--- config.mk ---
export PLATFORM = ihp-sg13g2
export DESIGN_NAME = router_distributor
export DESIGN_NICKNAME = d
export VERILOG_FILES = /design/src/rtl/router_pkg.sv /design/src/rtl/router_distributor_sva.sv /design/src/rtl/router_distributor.sv
export SDC_FILE = /design/constraint.sdc
export NUM_CORES = 1
export LEC_CHECK = 0
export ABC_CLOCK_PERIOD_IN_PS = 3050
export BUFFER_PORTS_ARGS = -buffer_cell sg13g2_buf_4
export CORE_MARGIN = 17
export CORE_UTILIZATION = 55
export DETAILED_ROUTE_END_ITERATION = 7
export HOLD_SLACK_MARGIN = 0.02
export MAX_ROUTING_LAYER = Metal4
export PLACE_DENSITY = 0.87
export SLEW_MARGIN = 10
export SYNTH_ARGS = -nofsm -noshare
export SYNTH_HDL_FRONTEND = slang
export SYNTH_HIERARCHICAL = 1
export SYNTH_SLANG_ARGS = --single-unit
--- constraint.sdc ---
create_clock -name clk -period 3.05 [get_ports clk]
set_clock_uncertainty 0.15 [all_clocks]
set_input_delay 0.61 -clock clk [delete_from_list [all_inputs] [get_ports clk]]
set_output_delay 0.61 -clock clk [all_outputs]
set_load 0.03 [all_outputs]
--- src/rtl/router_pkg.sv ---
// Shared definitions for the router arbiter/distributor pair: header layout, destination type, FSM states.
package router_pkg;

    localparam int NUM_DEF     = 4;
    localparam int PCKG_SZ_DEF = 40;
    localparam int ID_W_DEF    = $clog2(NUM_DEF);

    typedef logic [ID_W_DEF-1:0] dest_t;

    typedef enum logic {IDLE, SEND} state_t;

    // The destination field occupies the top ID_W bits of the packet.
    function automatic int dest_msb(input int pckg_sz);
        return pckg_sz - 1;
    endfunction

    // The broadcast flag sits directly below the destination field.
    function automatic int bcast_bit(input int pckg_sz, input int id_w);
        return pckg_sz - id_w - 1;
    endfunction

endpackage

--- src/rtl/router_distributor_sva.sv ---
// Protocol checker for router_distributor: back-pressure, pop legality, hold stability, push uniqueness.
module router_distributor_sva
    import router_pkg::*;
#(
    parameter int NUM     = 4,
    parameter int PCKG_SZ = 40
) (
    input logic               clk,
    input logic               reset,
    input logic               pndng,
    input logic               pop,
    input logic [NUM-1:0]     full,
    input logic [NUM-1:0]     push,
    input logic [PCKG_SZ-1:0] data_in,
    input logic               busy,
    input logic               done
);
    localparam int ID_W = $clog2(NUM);
    localparam int BB   = bcast_bit(PCKG_SZ, ID_W);

    // Ports already served for the packet currently held.
    logic [NUM-1:0] pushed_q;

    always_ff @(posedge clk) begin
        if (!reset) begin
            pushed_q <= '0;
        end else if (pop) begin
            pushed_q <= '0;
        end else begin
            pushed_q <= pushed_q | push;
        end
    end

    a_no_push_full: assert property (@(posedge clk) disable iff (!reset)
        (push & full) == '0);

    a_pop_pndng: assert property (@(posedge clk) disable iff (!reset)
        pop |-> pndng);

    a_hold_stable: assert property (@(posedge clk) disable iff (!reset)
        (busy && !done) |=> $stable(data_in));

    a_push_once: assert property (@(posedge clk) disable iff (!reset)
        (push & pushed_q) == '0);

    a_unicast_onehot0: assert property (@(posedge clk) disable iff (!reset)
        (busy && !data_in[BB]) |-> $onehot0(push));

endmodule

--- src/rtl/router_distributor.sv ---
// Egress distributor: pops packets from a fall-through FIFO and delivers each to one or all ports.
module router_distributor
    import router_pkg::*;
#(
    parameter int NUM     = 4,
    parameter int PCKG_SZ = 40
) (
    input  logic               clk,
    input  logic               reset,
    input  logic               pndng_i,
    input  logic [PCKG_SZ-1:0] data_out_i,
    output logic               pop_o,
    input  logic [NUM-1:0]     full_i,
    output logic [NUM-1:0]     push_o,
    output logic [PCKG_SZ-1:0] data_in_o,
    output logic               busy_o,
    output logic [15:0]        bcast_cnt_o
);
    localparam int ID_W = $clog2(NUM);
    localparam int DM   = dest_msb(PCKG_SZ);
    localparam int BB   = bcast_bit(PCKG_SZ, ID_W);

    state_t             state, state_d;
    logic [PCKG_SZ-1:0] hold_q;
    logic [NUM-1:0]     need_q;
    logic [15:0]        bcast_cnt_q;

    logic [ID_W-1:0]    dest;
    logic               bcast;
    logic [NUM-1:0]     dest_onehot;
    logic [NUM-1:0]     push_ok;
    logic               done;

    assign dest        = data_out_i[DM -: ID_W];
    assign bcast       = data_out_i[BB];
    assign dest_onehot = {{(NUM-1){1'b0}}, 1'b1} << dest;

    always_ff @(posedge clk) begin
        if (!reset) begin
            state <= IDLE;
        end else begin
            state <= state_d;
        end
    end

    // push_ok is the unmasked push; reset only gates what leaves the block.
    always_comb begin
        state_d = state;
        push_ok = '0;
        done    = 1'b0;
        if (state == SEND) begin
            push_ok = need_q & ~full_i;
            done    = (need_q & ~push_ok) == '0;
        end
        pop_o  = reset && pndng_i && (state == IDLE || done);
        push_o = reset ? push_ok : '0;
        case (state)
            IDLE:    if (pop_o) state_d = SEND;
            SEND:    if (done && !pndng_i) state_d = IDLE;
            default: state_d = IDLE;
        endcase
    end

    always_ff @(posedge clk) begin
        if (!reset) begin
            hold_q      <= '0;
            need_q      <= '0;
            bcast_cnt_q <= '0;
        end else begin
            if (pop_o) begin
                hold_q <= data_out_i;
                need_q <= bcast ? '1 : dest_onehot;
            end else if (state == SEND) begin
                need_q <= done ? '0 : (need_q & ~push_ok);
            end
            if (done && hold_q[BB]) begin
                bcast_cnt_q <= bcast_cnt_q + 16'd1;
            end
        end
    end

    assign data_in_o   = hold_q;
    assign busy_o      = (state == SEND);
    assign bcast_cnt_o = bcast_cnt_q;

    router_distributor_sva #(
        .NUM     (NUM),
        .PCKG_SZ (PCKG_SZ)
    ) u_sva (
        .clk     (clk),
        .reset   (reset),
        .pndng   (pndng_i),
        .pop     (pop_o),
        .full    (full_i),
        .push    (push_o),
        .data_in (data_in_o),
        .busy    (busy_o),
        .done    (done)
    );

endmodule

# == After elaboration in Yosys (flattened, before gate mapping) ==
# Index checks and enable logic that the tools add are counted.
# W data, S select, Z words.
# totals
ff_bits,61
out_inout_bits,62
elab_cells,31
# classes
add_sub_neg,1
n_shift,1
muxes,10
n_bitwise,7
reduce_logical,8
# op_table
cell,n
$mux W4,6
$add A16 B1 Y16 const B,1
$and A4 B4 Y4,3
$not A4 Y4,3
$logic_and A1 B1 Y1,4
$logic_not A4 Y1,1
$shl A1 B2 Y4 const A,1
$mux W1,3
$pmux W1 S2,1
$reduce_bool A2 Y1,1
$logic_not A1 Y1,1
$logic_or A1 B1 Y1,1
$not A1 Y1,1

# == Depth between registers and ports, before layout ==
# Gate-level depths: netlist (run 1).
# logic_depth
ltp_word,10
mapped_depth,6

# == Worst setup path before layout (run 1) ==
# Ideal clock, no wire load.
# synth_timing
kind,input-to-output
start,in full_i[1]
end,out pop_o
arrival_ns,1.211
t_required_ns,2.290
slack_ns,1.079
path_stages,5
n_path_buf,2
cell_sequence,a22oi_1 nand2_1 a21oi_1 buf_8 buf_8
# synth_between
elab_chain_cells,8
# synth_rtl
item,line,rtl
start: declaration,router_distributor.sv:13,"input logic [NUM-1:0] full_i,"
$not A4 Y4,router_distributor.sv:52,push_ok = need_q & ~full_i;
$and A4 B4 Y4,router_distributor.sv:52,
$not A4 Y4,router_distributor.sv:53,done = (need_q & ~push_ok) == '0;
$and A4 B4 Y4,router_distributor.sv:53,
$logic_not A4 Y1,router_distributor.sv:53,
$mux W1,router_distributor.sv:51,if (state == SEND) begin
$logic_or A1 B1 Y1,router_distributor.sv:55,pop_o = reset && pndng_i && (state == IDLE || done);
$logic_and A1 B1 Y1,router_distributor.sv:55,
end: declaration,router_distributor.sv:12,"output logic pop_o,"
# Every way passes these cells.

# == Worst setup path after layout (run 1) ==
# Same ends and word-level chain as after synthesis.

==> results of run 1 <==
[worst reg2reg max path: cells and delay by family (launching register included)]
| kind | cells | stage delay [ns] |
|---|---|---|
| buffers and inverters | 2 | 0.52 |
| multiplexers | 1 | 0.22 |
| AO/OA/AOI/OAI | 2 | 0.44 |
| flip-flops | 1 | 0.18 |
| AND/OR/NAND/NOR | 1 | 0.14 |
[power by group through the flow]
| stage | combinational [W] | sequential [W] | clock, W |
|---|---|---|---|
| floorplan | 0.0000881 | 0.00121 | 0 |
| global placement | 0.000222 | 0.00117 | 0 |
| detailed placement | 0.000226 | 0.00117 | 0 |
| CTS | 0.000227 | 0.00116 | 0.000630 |
| global route | 0.000243 | 0.00117 | 0.000667 |
| finish | 0.000226 | 0.00116 | 0.000615 |
[area by class of cell]
| cell class | count | area, um^2 |
|---|---|---|
| Timing Repair Buffer | 128 | 1710 |
| Multi-Input combinational cell | 177 | 2110 |
| Tie cell | 61 | 443 |
| Inverter | 11 | 59.9 |
| Fill cell | 369 | 1570 |
| Clock buffer | 17 | 392 |
| Sequential cell | 61 | 2990 |
| Clock inverter | 3 | 16.3 |
[cell usage after synthesis]
library cell	instances
sg13g2_and3_1	1
sg13g2_nor2_1	15
sg13g2_nor3_1	11
sg13g2_nand3_1	5
sg13g2_and4_2	1
sg13g2_buf_1	8
sg13g2_nor2b_1	4
sg13g2_and2_1	47
sg13g2_nor4_1	5
sg13g2_or3_1	3
sg13g2_mux2_1	52
sg13g2_buf_2	1
sg13g2_a21oi_1	6
sg13g2_buf_4	1
sg13g2_nand4_1	6
sg13g2_o21ai_1	8
sg13g2_inv_1	11
sg13g2_dfrbpq_1	61
sg13g2_tiehi	1
sg13g2_or3_2	1
sg13g2_xor2_1	4
sg13g2_buf_8	5
sg13g2_a22oi_1	2
sg13g2_nand2_1	6
[path summary, 6_finish.rpt]
kind,to,slack (ns),depth (start not counted)
min reg2reg,bcast_cnt_o[2]$_SDFFE_PN0P_,0.21,2
min,bcast_cnt_o[2]$_SDFFE_PN0P_,0.21,2
max,pop_o,0.85,5
max reg2reg,data_in_o[24]$_SDFFE_PN0P_,1.29,6
[registers in the layout, indices dropped and copies added, names as in the netlist]
| register | cells |
|---|---|
| busy_o | 1 |
| bcast_cnt_o | 16 |
| data_in_o | 40 |
| need_q | 4 |
[through the flow]
stage                     power [W]  std cells  hold WS (ns)  instance area (um^2)  utilization
final                       0.00200        458         0.205                  7720        0.831
after global routing        0.00207        458         0.226                  7720        0.831
after CTS                   0.00202        458         0.199                  7720        0.831
after detailed placement    0.00140        438         0.188                  7320        0.787
after global placement      0.00139        438         0.175                  7320        0.787
after floorplan             0.00129        325         0.223                  5800            -
[metal layers]
| metal | part of all wire | routed length (um) | global-route usage | vias to the layer above |
|---|---|---|---|---|
| Metal1 | - | - | - | 1278 |
| Metal2 | 0.54 | 5810 | 0.227 | 985 |
| Metal3 | 0.44 | 4780 | 0.139 | 33 |
| Metal4 | 0.020 | 213 | 0 | 0 |
| Metal5 | 0 | 0 | - | - |
[cell families (layout without fill, tap and decap cells)]
group / count (synthesis) / count (layout)
muxes: 52 / 52
AOI/OAI and AO/OA: 16 / 16
and+or+nand+nor: 105 / 105
xor gates and xnor gates: 4 / 4
other: 1 / 61
DFF: 61 / 61
buffers and inverters: 26 / 159
==> summary by stage, run 1 <==
Status
The run finished, with violations left. The final reports fail on max-fanout violations.

Logic synthesis
The fraction of the yosys area taken by sequential cells is 0.557. The area share of and/or/nand/nor cells after synthesis is 0.179. Of the post-synthesis cell area, the part taken by muxes is 0.176. Of the post-synthesis cell area, the dominant cell type holds 0.557.

The synthesized instance count is 265. Of the total synthesized cell area, the portion taken by XOR and XNOR cells is 0.0108. In the post-synthesis netlist, the biggest area contributors are sg13g2_dfrbpq_1 56%, sg13g2_mux2_1 18%, sg13g2_and2_1 7.9%. By area, the combinational part of the netlist is dominated by simple AND/OR/NAND/NOR gates.

The flop and latch count out of synthesis is 61. The number of different library cells used by synthesis comes to 24. The total of warnings raised by yosys is 3. The combined area of all synthesized cells is 5370 um^2. A synthesized cell averages 20.3 um^2. The synthesized-area fraction occupied by ao, oa, aoi and oai cells is 0.0277. The largest area contributor in the netlist is sg13g2_dfrbpq_1.

Timing
The smallest setup slack after layout is 0.852 ns. For this run, the top clock speed supported by timing is 455 MHz. The time the final worst path needs with I/O delays and setup is 2.20 ns.

The count of endpoints failing hold in the final timing report was 0. The slew at the pin with the worst max-slew slack is 0.340 ns. For the final routed database, the setup TNS stands at 0 ns. The final worst-path cycle share is 0.721. Setup repair after global routing left no endpoint under its margin. The number of pins exceeding their max-slew limit in the final report came to 0. The max-fanout violation count came to 1. Setup violations remaining at the end of the flow were counted as 0. The max-slew headroom at the worst pin is 0.864.

Floorplanning
The floorplan has 25 rows. The region available for standard cell placement spans 9300 um^2. The die is 133 um tall. The die is 133 um wide. For this design the top-level I/O count stands at 109. The floorplan step defined a die boundary enclosing 17600 um^2. The initial utilization of the core area, before any placement, comes to 0.577. Tap insertion was completed with 0 tapcells.

Power and ir drop
Summed over all cells, the static leakage comes to 161 nW. Of the total power, combinational logic draws 0.113. The internal power consumption is 0.00166 W. The net switching power is 0.000345 W.

Power spread over the standard cell area amounts to 259 nW/um^2. The switching fraction of total power is 0.172. The worst-case IR drop observed on VDD is 2.10 mV. The share of total power dissipated in sequential elements is 0.580. Of the total power, the clock network draws 0.307.

Placement
Detailed placement ended at an HPWL of 8720 um. Before CTS, the worst setup slack after placement is 0.826 ns. The congestion estimate from routability-driven global placement came to 0.685. Buffers placed on the I/O ports in this run total 108.

Worst setup path
The critical path goes through buf_4, a22oi_1, nand2_1, a21oi_1, buf_4. Counting stages on the worst path, the most repeated cell is sg13g2_buf_4. The endpoint kind of the worst setup timing path is an output pin.

The start point of the critical path is full_i[1]. STA classifies the critical path startpoint as a primary input. The slowest stage cell on the critical path is sg13g2_a22oi_1. The worst register-to-register path begins at need_q[1]$_SDFFE_PN0P_.

The largest stage delay on the critical path is 0.22 ns. The kind of cell with the highest combined delay along the critical path is compound AO/OA/AOI/OAI gates. Of all nets on the critical path, the largest fanout is 6. Together, buffers and inverters on the worst path number 2.

The worst setup path category is primary input to output pin. The data arrival time at the worst-slack endpoint is 1.44 ns. The worst endpoint required time is 2.29 ns.

Layout
Leaving out fill and tap cells, the most frequent cell in the layout is sg13g2_buf_4. The relative area change from synthesis to final layout is 43.9%. Leaving out fill and tap cells, the most frequent cells in the layout are 109 x sg13g2_buf_4, 61 x sg13g2_dfrbpq_1, 61 x sg13g2_tiehi. After the last flow step, the layout net total stands at 504. In the final layout, the share of cells above drive strength 1 is 0.277. 0 antenna diodes ended up in the layout.

GRT
The initial antenna violation count is 0. The number of global-route vias before repair is 2559. The final global-route overflow total is 0. For this run, the total global-route usage over all layers was measured as 0.124.

The first global-routing pass estimated 17100 um of wire. The maximum number of pins on one net before global-route repair is 17.

Detailed routing
The final antenna-violating net count is 0. In the routed layout, each cell is associated on average with a via count of 5.01. For this run, the detailed router's first-pass iteration total came to 4.

After detailed routing, the number of remaining DRC violations is 0. After detailed routing, the total wire length is 10800 um. The number of DRC violations after detailed-routing iteration 0 is 145. Across all layers, the routed design uses 2296 vias. The average wire per standard cell is 23.6 um.

Clock tree
The tree is rooted in a sg13g2_buf_4. After clock tree synthesis, the clock-pin slew on the worst setup and hold paths is 0.03 ns. In this run, post-CTS hold repair placed 0 buffers. The number of setup buffers added after CTS is 0. The clock net in this run drives a total of 61 sinks. The number of gates resized after CTS was 0. The CTS H-tree depth is 4. The clock insertion delay at the later pin of the skew report is 0.33 ns. Buffers inserted during clock tree synthesis total 17.

The CTS tree is done. The number of buffers on the longest clock path is 2.

Flow run
The max capacitance violation total is 0.

Hold path
The path class of the tightest hold or removal check is register to register. The start point of the worst hold path is bcast_cnt_o[2]$_SDFFE_PN0P_.
No activity file was read; power rests on OpenSTA's default activity.
==> run 2, diff against run 1 <==
--- a/config.mk
+++ b/config.mk
@@ -5,14 +5,15 @@
 export SDC_FILE = /design/constraint.sdc
 export NUM_CORES = 1
 export LEC_CHECK = 0
-export ABC_CLOCK_PERIOD_IN_PS = 3050
+export ABC_AREA = 1
+export ABC_CLOCK_PERIOD_IN_PS = 2270
 export BUFFER_PORTS_ARGS = -buffer_cell sg13g2_buf_4
 export CORE_MARGIN = 17
-export CORE_UTILIZATION = 55
+export CORE_UTILIZATION = 50
 export DETAILED_ROUTE_END_ITERATION = 7
 export HOLD_SLACK_MARGIN = 0.02
 export MAX_ROUTING_LAYER = Metal4
-export PLACE_DENSITY = 0.87
+export PLACE_DENSITY = 0.81
 export SLEW_MARGIN = 10
 export SYNTH_ARGS = -nofsm -noshare
 export SYNTH_HDL_FRONTEND = slang
==> constraint.sdc (replaced) <==
create_clock -name clk -period 2.27 [get_ports clk]
set_clock_uncertainty 0.15 [all_clocks]
set_input_delay 0.454 -clock clk [delete_from_list [all_inputs] [get_ports clk]]
set_output_delay 0.454 -clock clk [all_outputs]
set_load 0.03 [all_outputs]
==> summary by stage, run 2 <==
Clock tree
The clock sink count is 61 (unchanged). The CTS tree was done (unchanged). The clock slew seen by the registers of the worst setup and hold paths came to 0.03 ns (about the same). The cell at the root of the clock tree was sg13g2_buf_4 (unchanged). The clock insertion delay at the later pin of the skew report is 0.33 ns (about the same).

The count of hold buffers inserted by post-cts repair is 0 (unchanged). The number of buffers added for setup after CTS is 0 (unchanged). The total of cells resized after clock tree synthesis is 0 (unchanged). The number of buffers created by CTS is 17 (unchanged). The CTS H-tree depth is 4 (unchanged).

The number of buffers on the longest clock path is 2 (unchanged).

Layout
The area occupied by multi-input gates is 1540 um^2 (was 2110 um^2). The combined flip-flop and latch cell area was 2990 um^2 (unchanged). The share of final-layout standard cells stronger than drive strength 1 is 0.273 (was 0.277). The number of filler instances in the final layout is 416 (was 369). The count of nets after finishing is 548 (was 504). The post-route non-filler standard cell count is 502 (was 458). The relative area change from synthesis to final layout was 49.4% (was 43.9%). Commonest cells after routing, fill and taps aside: 109 x sg13g2_buf_4, 62 x sg13g2_inv_1, 61 x sg13g2_dfrbpq_1, 61 x sg13g2_tiehi, 42 x sg13g2_o21ai_1 (was 109 x sg13g2_buf_4, 61 x sg13g2_dfrbpq_1, 61 x sg13g2_tiehi).

The fraction of the core area covered by cells at the end of the flow is 0.791 (was 0.831). The number of antenna repair diodes is 0 (unchanged). The commonest non-fill, non-tap cell in the layout is sg13g2_buf_4 (unchanged). The flip-flop count of the largest register after layout is 40 (unchanged).

Status
Status: complete, but fails checks (unchanged). Failing checks: max-fanout violations (unchanged).

Detailed routing
The number of detailed-route iterations in the first pass is 4 (unchanged). The number of design rule violations left after detail routing is 0 (unchanged). The detail-routed via count per cell is 4.87 (was 5.01). The final antenna-violating net count is 0 (unchanged). The average wire per standard cell is 20.7 um (was 23.6 um). The total via count in the routed design came to 2446 (was 2296). The final wirelength came to 10400 um (was 10800 um). The number of DRC violations after detailed-routing iteration 0 came to 152 (was 145).

GRT
The initial antenna violation count came to 0 (unchanged). The maximum number of pins on one net before global-route repair is 17 (unchanged). The first-pass GRT wire length came to 16100 um (was 17100 um). The overall global routing resource usage was 0.116 (was 0.124). The number of global-route vias before repair is 2560 (was 2559).

The final global-route overflow total is 0 (unchanged).

Timing
The number of pins exceeding their max-slew limit in the final report is 0 (unchanged). The max-fanout violation count is 1 (unchanged). Of the available clock period, the critical path in the final layout requires 0.855. The sum of negative setup slack was 0 ns (unchanged). The slew at the pin with the worst max-slew slack is 0.237 ns (was 0.340 ns). The smallest setup slack after layout is 0.329 ns (was 0.852 ns). The count of endpoints failing hold in the final timing report came to 0 (unchanged). The max-slew headroom at the worst pin is 0.906 (was 0.864). For this run, the top clock speed supported by timing is 515 MHz.

The setup violation total in the final timing report is 0 (unchanged). Unrepaired setup endpoints after global routing: false (unchanged). The time the final worst path needs with I/O delays and setup is 1.94 ns.

Logic synthesis
Top post-synthesis cells by area: sg13g2_dfrbpq_1 60%, sg13g2_o21ai_1 7.7%, sg13g2_nand3_1 7.5% (was sg13g2_dfrbpq_1 56%, sg13g2_mux2_1 18%, sg13g2_and2_1 7.9%). Most used standard cells in the synthesized netlist: 61 x sg13g2_dfrbpq_1, 59 x sg13g2_inv_1, 42 x sg13g2_o21ai_1 (was 61 x sg13g2_dfrbpq_1, 52 x sg13g2_mux2_1, 47 x sg13g2_and2_1). The synthesized instance count is 308 (was 265).

The number of distinct library cells after synthesis came to 20 (was 24). The cell with the most instances after synthesis is sg13g2_dfrbpq_1 (unchanged). The combined area of all synthesized cells is 4970 um^2 (was 5370 um^2). The fraction of post-synthesis cell area in the top cell type by area is 0.601 (was 0.557). The largest area contributor in the netlist is sg13g2_dfrbpq_1 (unchanged). The main combinational cell family by area after synthesis is simple AND/OR/NAND/NOR gates (unchanged). The total of warnings raised by yosys is 3 (unchanged). The mean instance size in the synthesized netlist is 16.1 um^2 (was 20.3 um^2). The fraction of the yosys area taken by sequential cells is 0.601 (was 0.557). The area share of and/or/nand/nor cells after synthesis is 0.213 (was 0.179). The main flop type after synthesis is sg13g2_dfrbpq_1 (unchanged). The multiplexer area fraction after synthesis came to 0 (was 0.176).

The synthesized-area fraction occupied by ao, oa, aoi and oai cells was 0.0963 (was 0.0277). The flop and latch count out of synthesis came to 61 (unchanged). The area share of xor/xnor cells in the synthesized design is 0 (was 0.0108).

Floorplanning
The chip width is 134 um (was 133 um). The die height came to 134 um (was 133 um). The area enclosed by the die boundary is 17900 um^2 (was 17600 um^2). The initial cell density of the core is 0.529 (was 0.577). The number of cell rows is 25 (unchanged).

The number of well taps came to 0 (unchanged). The core region area is 9390 um^2 (was 9300 um^2). The total I/O pin count is 109 (unchanged).

Worst setup path
The type of element launching the critical path is a register (was primary input). The reg-to-reg critical path startpoint is busy_o$_SDFF_PN0_ (was need_q[1]$_SDFFE_PN0P_). The top fanout value on the critical path is 7 (was 6). The register-to-register setup slack was 0.58 ns (was 1.29 ns). The endpoint kind of the worst setup timing path is an output pin (unchanged). The worst setup path category is register to output pin (was primary input to output pin).

The worst endpoint required time came to 1.67 ns (was 2.29 ns). The worst reg-to-reg path cell count is 9 (was 6). The destination of the worst register-to-register timing path was bcast_cnt_o[15]$_SDFFE_PN0P_ (was data_in_o[24]$_SDFFE_PN0P_).

The end point of the critical path is pop_o (unchanged). The start point of the critical path is busy_o$_SDFF_PN0_ (was full_i[1]). The data arrival time at the worst-slack endpoint is 1.34 ns (was 1.44 ns).

Placement
The worst slack at placement was 0.301 ns (was 0.826 ns). The number of placed cells counting well taps is 482 (was 438). The final weighted congestion of routability-driven global placement is 0.674 (was 0.685).

The number of buffer cells added on primary ports came to 108 (unchanged). The HPWL after detailed placement is 8630 um (was 8720 um).

Power and ir drop
The switching fraction of total power came to 0.174 (was 0.172). The worst voltage drop across the vdd grid is 4.15 mV (was 2.10 mV). The internal power consumption is 0.00218 W (was 0.00166 W).

The leakage power was 177 nW (was 161 nW). The combinational power share is 0.099 (was 0.113). The net switching power is 0.000459 W (was 0.000345 W). The overall power after layout is 0.00264 W (was 0.00200 W). The power per cell area came to 355 nW/um^2 (was 259 nW/um^2). The proportion of power drawn by flip-flops and latches is 0.589 (was 0.580). The clock power share came to 0.312 (was 0.307).

Flow run
The max capacitance violation total is 0 (unchanged).

Hold path
The path class of the lowest-slack min-delay path is register to register (unchanged).
## run 2: cell count changes after synthesis, moves of 7 or more
cell / change
sg13g2_buf_1: +8
sg13g2_o21ai_1: +34
sg13g2_and2_1: -47
sg13g2_mux2_1: -52
sg13g2_nand2_1: +12
sg13g2_inv_1: +48
sg13g2_nand3_1: +36
sg13g2_nor2_1: +7
## run 2: area by class of cell
class | instances | area share
inverters | 59 | 0.0432
tie cells | 61 | 0.0596
clock inverters | 3 | 0.00220
flip-flops and latches | 61 | 0.402
repair buffers | 130 | 0.233
multi-input cells | 171 | 0.207
clock buffers | 17 | 0.0528
## run 2: how the worst min path moves through the flow
stage / startpoint / endpoint / slack [ns] / depth (start not counted)
2_1_floorplan: need_q[1]$_SDFFE_PN0P_ / need_q[1]$_SDFFE_PN0P_ / 0.16 / 2
3_3_place_gp: data_in_o[8]$_SDFFE_PN0P_ / data_in_o[8]$_SDFFE_PN0P_ / 0.14 / 2
3_5_place_dp: data_in_o[8]$_SDFFE_PN0P_ / data_in_o[8]$_SDFFE_PN0P_ / 0.14 / 2
4_1_cts: data_out_i[28] / data_in_o[28]$_SDFFE_PN0P_ / 0.14 / 3
5_1_grt: data_out_i[21] / data_in_o[21]$_SDFFE_PN0P_ / 0.13 / 3
6_report: data_in_o[8]$_SDFFE_PN0P_ / data_in_o[8]$_SDFFE_PN0P_ / 0.15 / 2
## run 2: logic make-up (layout without fill, tap and decap cells)
group                  after synthesis  in the layout
and+or+nand+nor                    119            119
buffers and inverters               75            209
DFF                                 61             61
AOI/OAI and AO/OA                   52             52
other                                1             61
## run 2: layer usage
layer / share of wire / up-vias / track usage / wire length, um
Metal1: - / 1366 / - / -
Metal3: 0.44 / 29 / 0.132 / 4580
Metal2: 0.54 / 1051 / 0.213 / 5610
Metal5: 0 / - / - / 0
Metal4: 0.017 / 0 / 0 / 177
## run 2: per-stage QoR
stage                     instance area, um^2  hold slack (ns)
final                                    7430            0.145
after global routing                     7430            0.127
after CTS                                7430            0.137
after detailed placement                 7020            0.140
after global placement                   7020            0.136
after floorplan                          5410            0.159
## run 2: worst max-delay path, stage by stage, from the launching register on
cell and delay, ns:
sg13g2_dfrbpq_1 0.25, sg13g2_nand2_2 0.08, sg13g2_nor2b_2 0.06, sg13g2_a21o_1 0.13, sg13g2_nand2_1 0.16, sg13g2_inv_1 0.17, sg13g2_buf_4 0.16
## run 2: power by group through the flow
stage | registers [W] | clock network (W) | logic, W
floorplan | 0.00161 | 0 | 0.0000754
global placement | 0.00157 | 0 | 0.000257
detailed placement | 0.00157 | 0 | 0.000261
CTS | 0.00155 | 0.000839 | 0.000262
global route | 0.00156 | 0.000890 | 0.000283
finish | 0.00155 | 0.000825 | 0.000261
==> run 3, diff against run 2 <==
--- a/config.mk
+++ b/config.mk
@@ -9,11 +9,13 @@
 export ABC_CLOCK_PERIOD_IN_PS = 2270
 export BUFFER_PORTS_ARGS = -buffer_cell sg13g2_buf_4
 export CORE_MARGIN = 17
-export CORE_UTILIZATION = 50
+export CORE_UTILIZATION = 45
+export CTS_CLUSTER_SIZE = 7
 export DETAILED_ROUTE_END_ITERATION = 7
 export HOLD_SLACK_MARGIN = 0.02
 export MAX_ROUTING_LAYER = Metal4
-export PLACE_DENSITY = 0.81
+export PLACE_DENSITY = 0.74
+export REMOVE_ABC_BUFFERS = 1
 export SLEW_MARGIN = 10
 export SYNTH_ARGS = -nofsm -noshare
 export SYNTH_HDL_FRONTEND = slang
==> summary by stage, run 3 (synthesis results as in run 2) <==
Status
Status: complete, but fails checks (unchanged). Failing checks: max-fanout violations (unchanged).

Floorplanning
The total I/O pin count is 109 (unchanged). The chip width was 139 um (was 134 um). The initial cell density of the core came to 0.466 (was 0.529). The core region area is 10700 um^2 (was 9390 um^2). The number of cell rows is 27 (was 25).

The die height was 139 um (was 134 um). The area enclosed by the die boundary is 19400 um^2 (was 17900 um^2). The number of well taps is 0 (unchanged).

Timing
The time the final worst path needs with I/O delays and setup is 1.93 ns (was 1.94 ns). The max-slew headroom at the worst pin is 0.910 (was 0.906). The setup violation total in the final timing report is 0 (unchanged). The sum of negative setup slack is 0 ns (unchanged). Unrepaired setup endpoints after global routing: false (unchanged). The max-fanout violation count is 1 (unchanged).

The achievable frequency is 518 MHz (was 515 MHz). The count of endpoints failing hold in the final timing report came to 0 (unchanged). The number of pins exceeding their max-slew limit in the final report is 0 (unchanged). The final worst-path cycle share is 0.850 (was 0.855). The slew at the pin with the worst max-slew slack came to 0.225 ns (was 0.237 ns).

Detailed routing
The number of DRC violations after detailed-routing iteration 0 was 100 (was 152). The final wirelength was 10100 um (was 10400 um). The number of detailed-route iterations in the first pass is 4 (unchanged). The detail-routed via count per cell is 4.76 (was 4.87). The number of design rule violations left after detail routing was 0 (unchanged). The total via count in the routed design was 2389 (was 2446). The average wire per standard cell is 20.2 um (was 20.7 um). The final antenna-violating net count is 0 (unchanged). The routed wire length on Metal4 is 100 um (was 177 um).

The routed length on Metal2 was 5200 um (was 5610 um). The wire length on Metal3 came to 4840 um (was 4580 um).

Worst setup path
The endpoint kind of the worst setup timing path is an output pin (unchanged). The largest stage delay on the critical path is 0.26 ns (was 0.25 ns). The register-to-register setup slack is 0.57 ns (was 0.58 ns). The top cell family by delay on the critical path is buffers and inverters (unchanged). The worst reg-to-reg path cell count is 9 (unchanged). The instance count on the critical path is 6 (unchanged).

The slowest stage cell on the critical path is sg13g2_dfrbpq_1 (unchanged). The destination of the worst register-to-register timing path is bcast_cnt_o[15]$_SDFFE_PN0P_ (unchanged). The top fanout value on the critical path is 7 (unchanged). Worst path cell trace: nand2_2, nor2b_2, a21o_1, nand2_1, inv_1, buf_4 (unchanged).

The worst endpoint required time is 1.67 ns (about the same). The type of element launching the critical path is a register (unchanged). The data arrival time at the worst-slack endpoint is 1.33 ns (was 1.34 ns).

The worst setup path category was register to output pin (unchanged). The number of buffer and inverter instances along the worst setup path was 2 (unchanged). The reg-to-reg critical path startpoint is busy_o$_SDFF_PN0_ (unchanged).

Power and ir drop
The overall power after layout is 0.00264 W (about the same). The power per cell area is 355 nW/um^2 (about the same). The leakage power is 258 nW (was 177 nW). The worst voltage drop across the vdd grid is 3.36 mV (was 4.15 mV).

GRT
The Metal3 global-route usage is 0.127 (was 0.132). The peak-usage layer in the global routing report is Metal2 (unchanged). The final global-route overflow total was 0 (unchanged). The global routing usage on Metal2 is 0.177 (was 0.213). The routing usage on Metal4 is 0 (unchanged). The number of global-route vias before repair is 2581 (was 2560). The overall global routing resource usage is 0.104 (was 0.116). The initial antenna violation count is 0 (unchanged). The maximum number of pins on one net before global-route repair is 17 (unchanged). The first-pass GRT wire length was 15800 um (was 16100 um).

Clock tree
The total of cells resized after clock tree synthesis came to 0 (unchanged). The clock sink count is 61 (unchanged). The cell at the root of the clock tree is sg13g2_buf_4 (unchanged). The count of hold buffers inserted by post-cts repair is 0 (unchanged). The number of buffers added for setup after CTS is 0 (unchanged). The number of buffers on the longest clock path is 2 (unchanged). The number of buffers created by CTS came to 17 (unchanged). The clock slew seen by the registers of the worst setup and hold paths was 0.03 ns (about the same). The clock insertion delay at the later pin of the skew report is 0.33 ns (about the same). The CTS tree is done (unchanged).

The CTS H-tree depth is 4 (unchanged).

Hold path
The start point of the worst hold path is data_in_o[29]$_SDFFE_PN0P_ (was data_in_o[8]$_SDFFE_PN0P_). The path class of the lowest-slack min-delay path is register to register (unchanged). The end point of the most critical hold path is data_in_o[29]$_SDFFE_PN0P_ (was data_in_o[8]$_SDFFE_PN0P_).

The number of cells traversed by the worst hold path came to 2 (unchanged).

Layout
The count of nets after finishing is 548 (unchanged). The relative area change from synthesis to final layout is 49.4% (unchanged). The number of antenna repair diodes is 0 (unchanged). The flip-flop count of the largest register after layout is 40 (unchanged). The commonest non-fill, non-tap cell in the layout is sg13g2_buf_4 (unchanged). The share of final-layout standard cells stronger than drive strength 1 is 0.273 (unchanged). Commonest cells after routing, fill and taps aside: 109 x sg13g2_buf_4, 62 x sg13g2_inv_1, 61 x sg13g2_dfrbpq_1, 61 x sg13g2_tiehi, 42 x sg13g2_o21ai_1 (unchanged).

Placement
The number of buffer cells added on primary ports came to 108 (unchanged). The HPWL after detailed placement was 8410 um (was 8630 um). The final weighted congestion of routability-driven global placement is 0.680 (was 0.674).

Flow run
The max capacitance violation total was 0 (unchanged).
-- run 3: tightest hold or removal path, cell delays in order (launching register included) --
cell and delay, ns:
sg13g2_dfrbpq_1 0.18, sg13g2_nand3_1 0.04, sg13g2_o21ai_1 0.04
-- run 3: metrics by stage --
stage / area (um^2) / hold WS, ns / utilization / setup slack [ns] / instances
after global routing: 7430 / 0.125 / 0.695 / 0.225 / 502
final: 7430 / 0.146 / 0.695 / 0.340 / 502
after detailed placement: 7020 / 0.142 / 0.657 / 0.314 / 482
after global placement: 7020 / 0.137 / 0.657 / 0.385 / 482
after floorplan: 5290 / 0.159 / - / -0.617 / 352
after CTS: 7430 / 0.137 / 0.695 / 0.328 / 502
-- run 3: worst max path at each step --
| stage | from | end | slack [ns] |
|---|---|---|---|
| detailed placement | full_i[2] | bcast_cnt_o[15]$_SDFFE_PN0P_ | 0.31 |
| floorplan | full_i[1] | pop_o | -0.62 |
| global placement | full_i[2] | bcast_cnt_o[13]$_SDFFE_PN0P_ | 0.39 |
| global route | busy_o$_SDFF_PN0_ | pop_o | 0.23 |
| CTS | busy_o$_SDFF_PN0_ | pop_o | 0.33 |
| finish | busy_o$_SDFF_PN0_ | pop_o | 0.34 |
-- run 3: layout make-up --
cell class	count	area (um^2)
fill	515	3250
sequential	61	2990
timing repair buffer	130	1730
multi-input combinational	171	1540
tie	61	443
clock buffer	17	392
inverter	59	321
clock inverter	3	16.3
-- run 3: per-layer routing --
| metal | up-vias | share of wire |
|---|---|---|
| Metal4 | 0 | 0.0099 |
| Metal1 | 1362 | - |
| Metal5 | - | 0 |
| Metal2 | 999 | 0.51 |
| Metal3 | 28 | 0.48 |
-- run 3: power breakdown --
part	internal [W]	total, W	switching [W]
clock network	0.000533	0.000826	0.000293
registers	0.00153	0.00155	0.0000252
logic	0.000118	0.000259	0.000141
total	0.00218	0.00264	0.000459
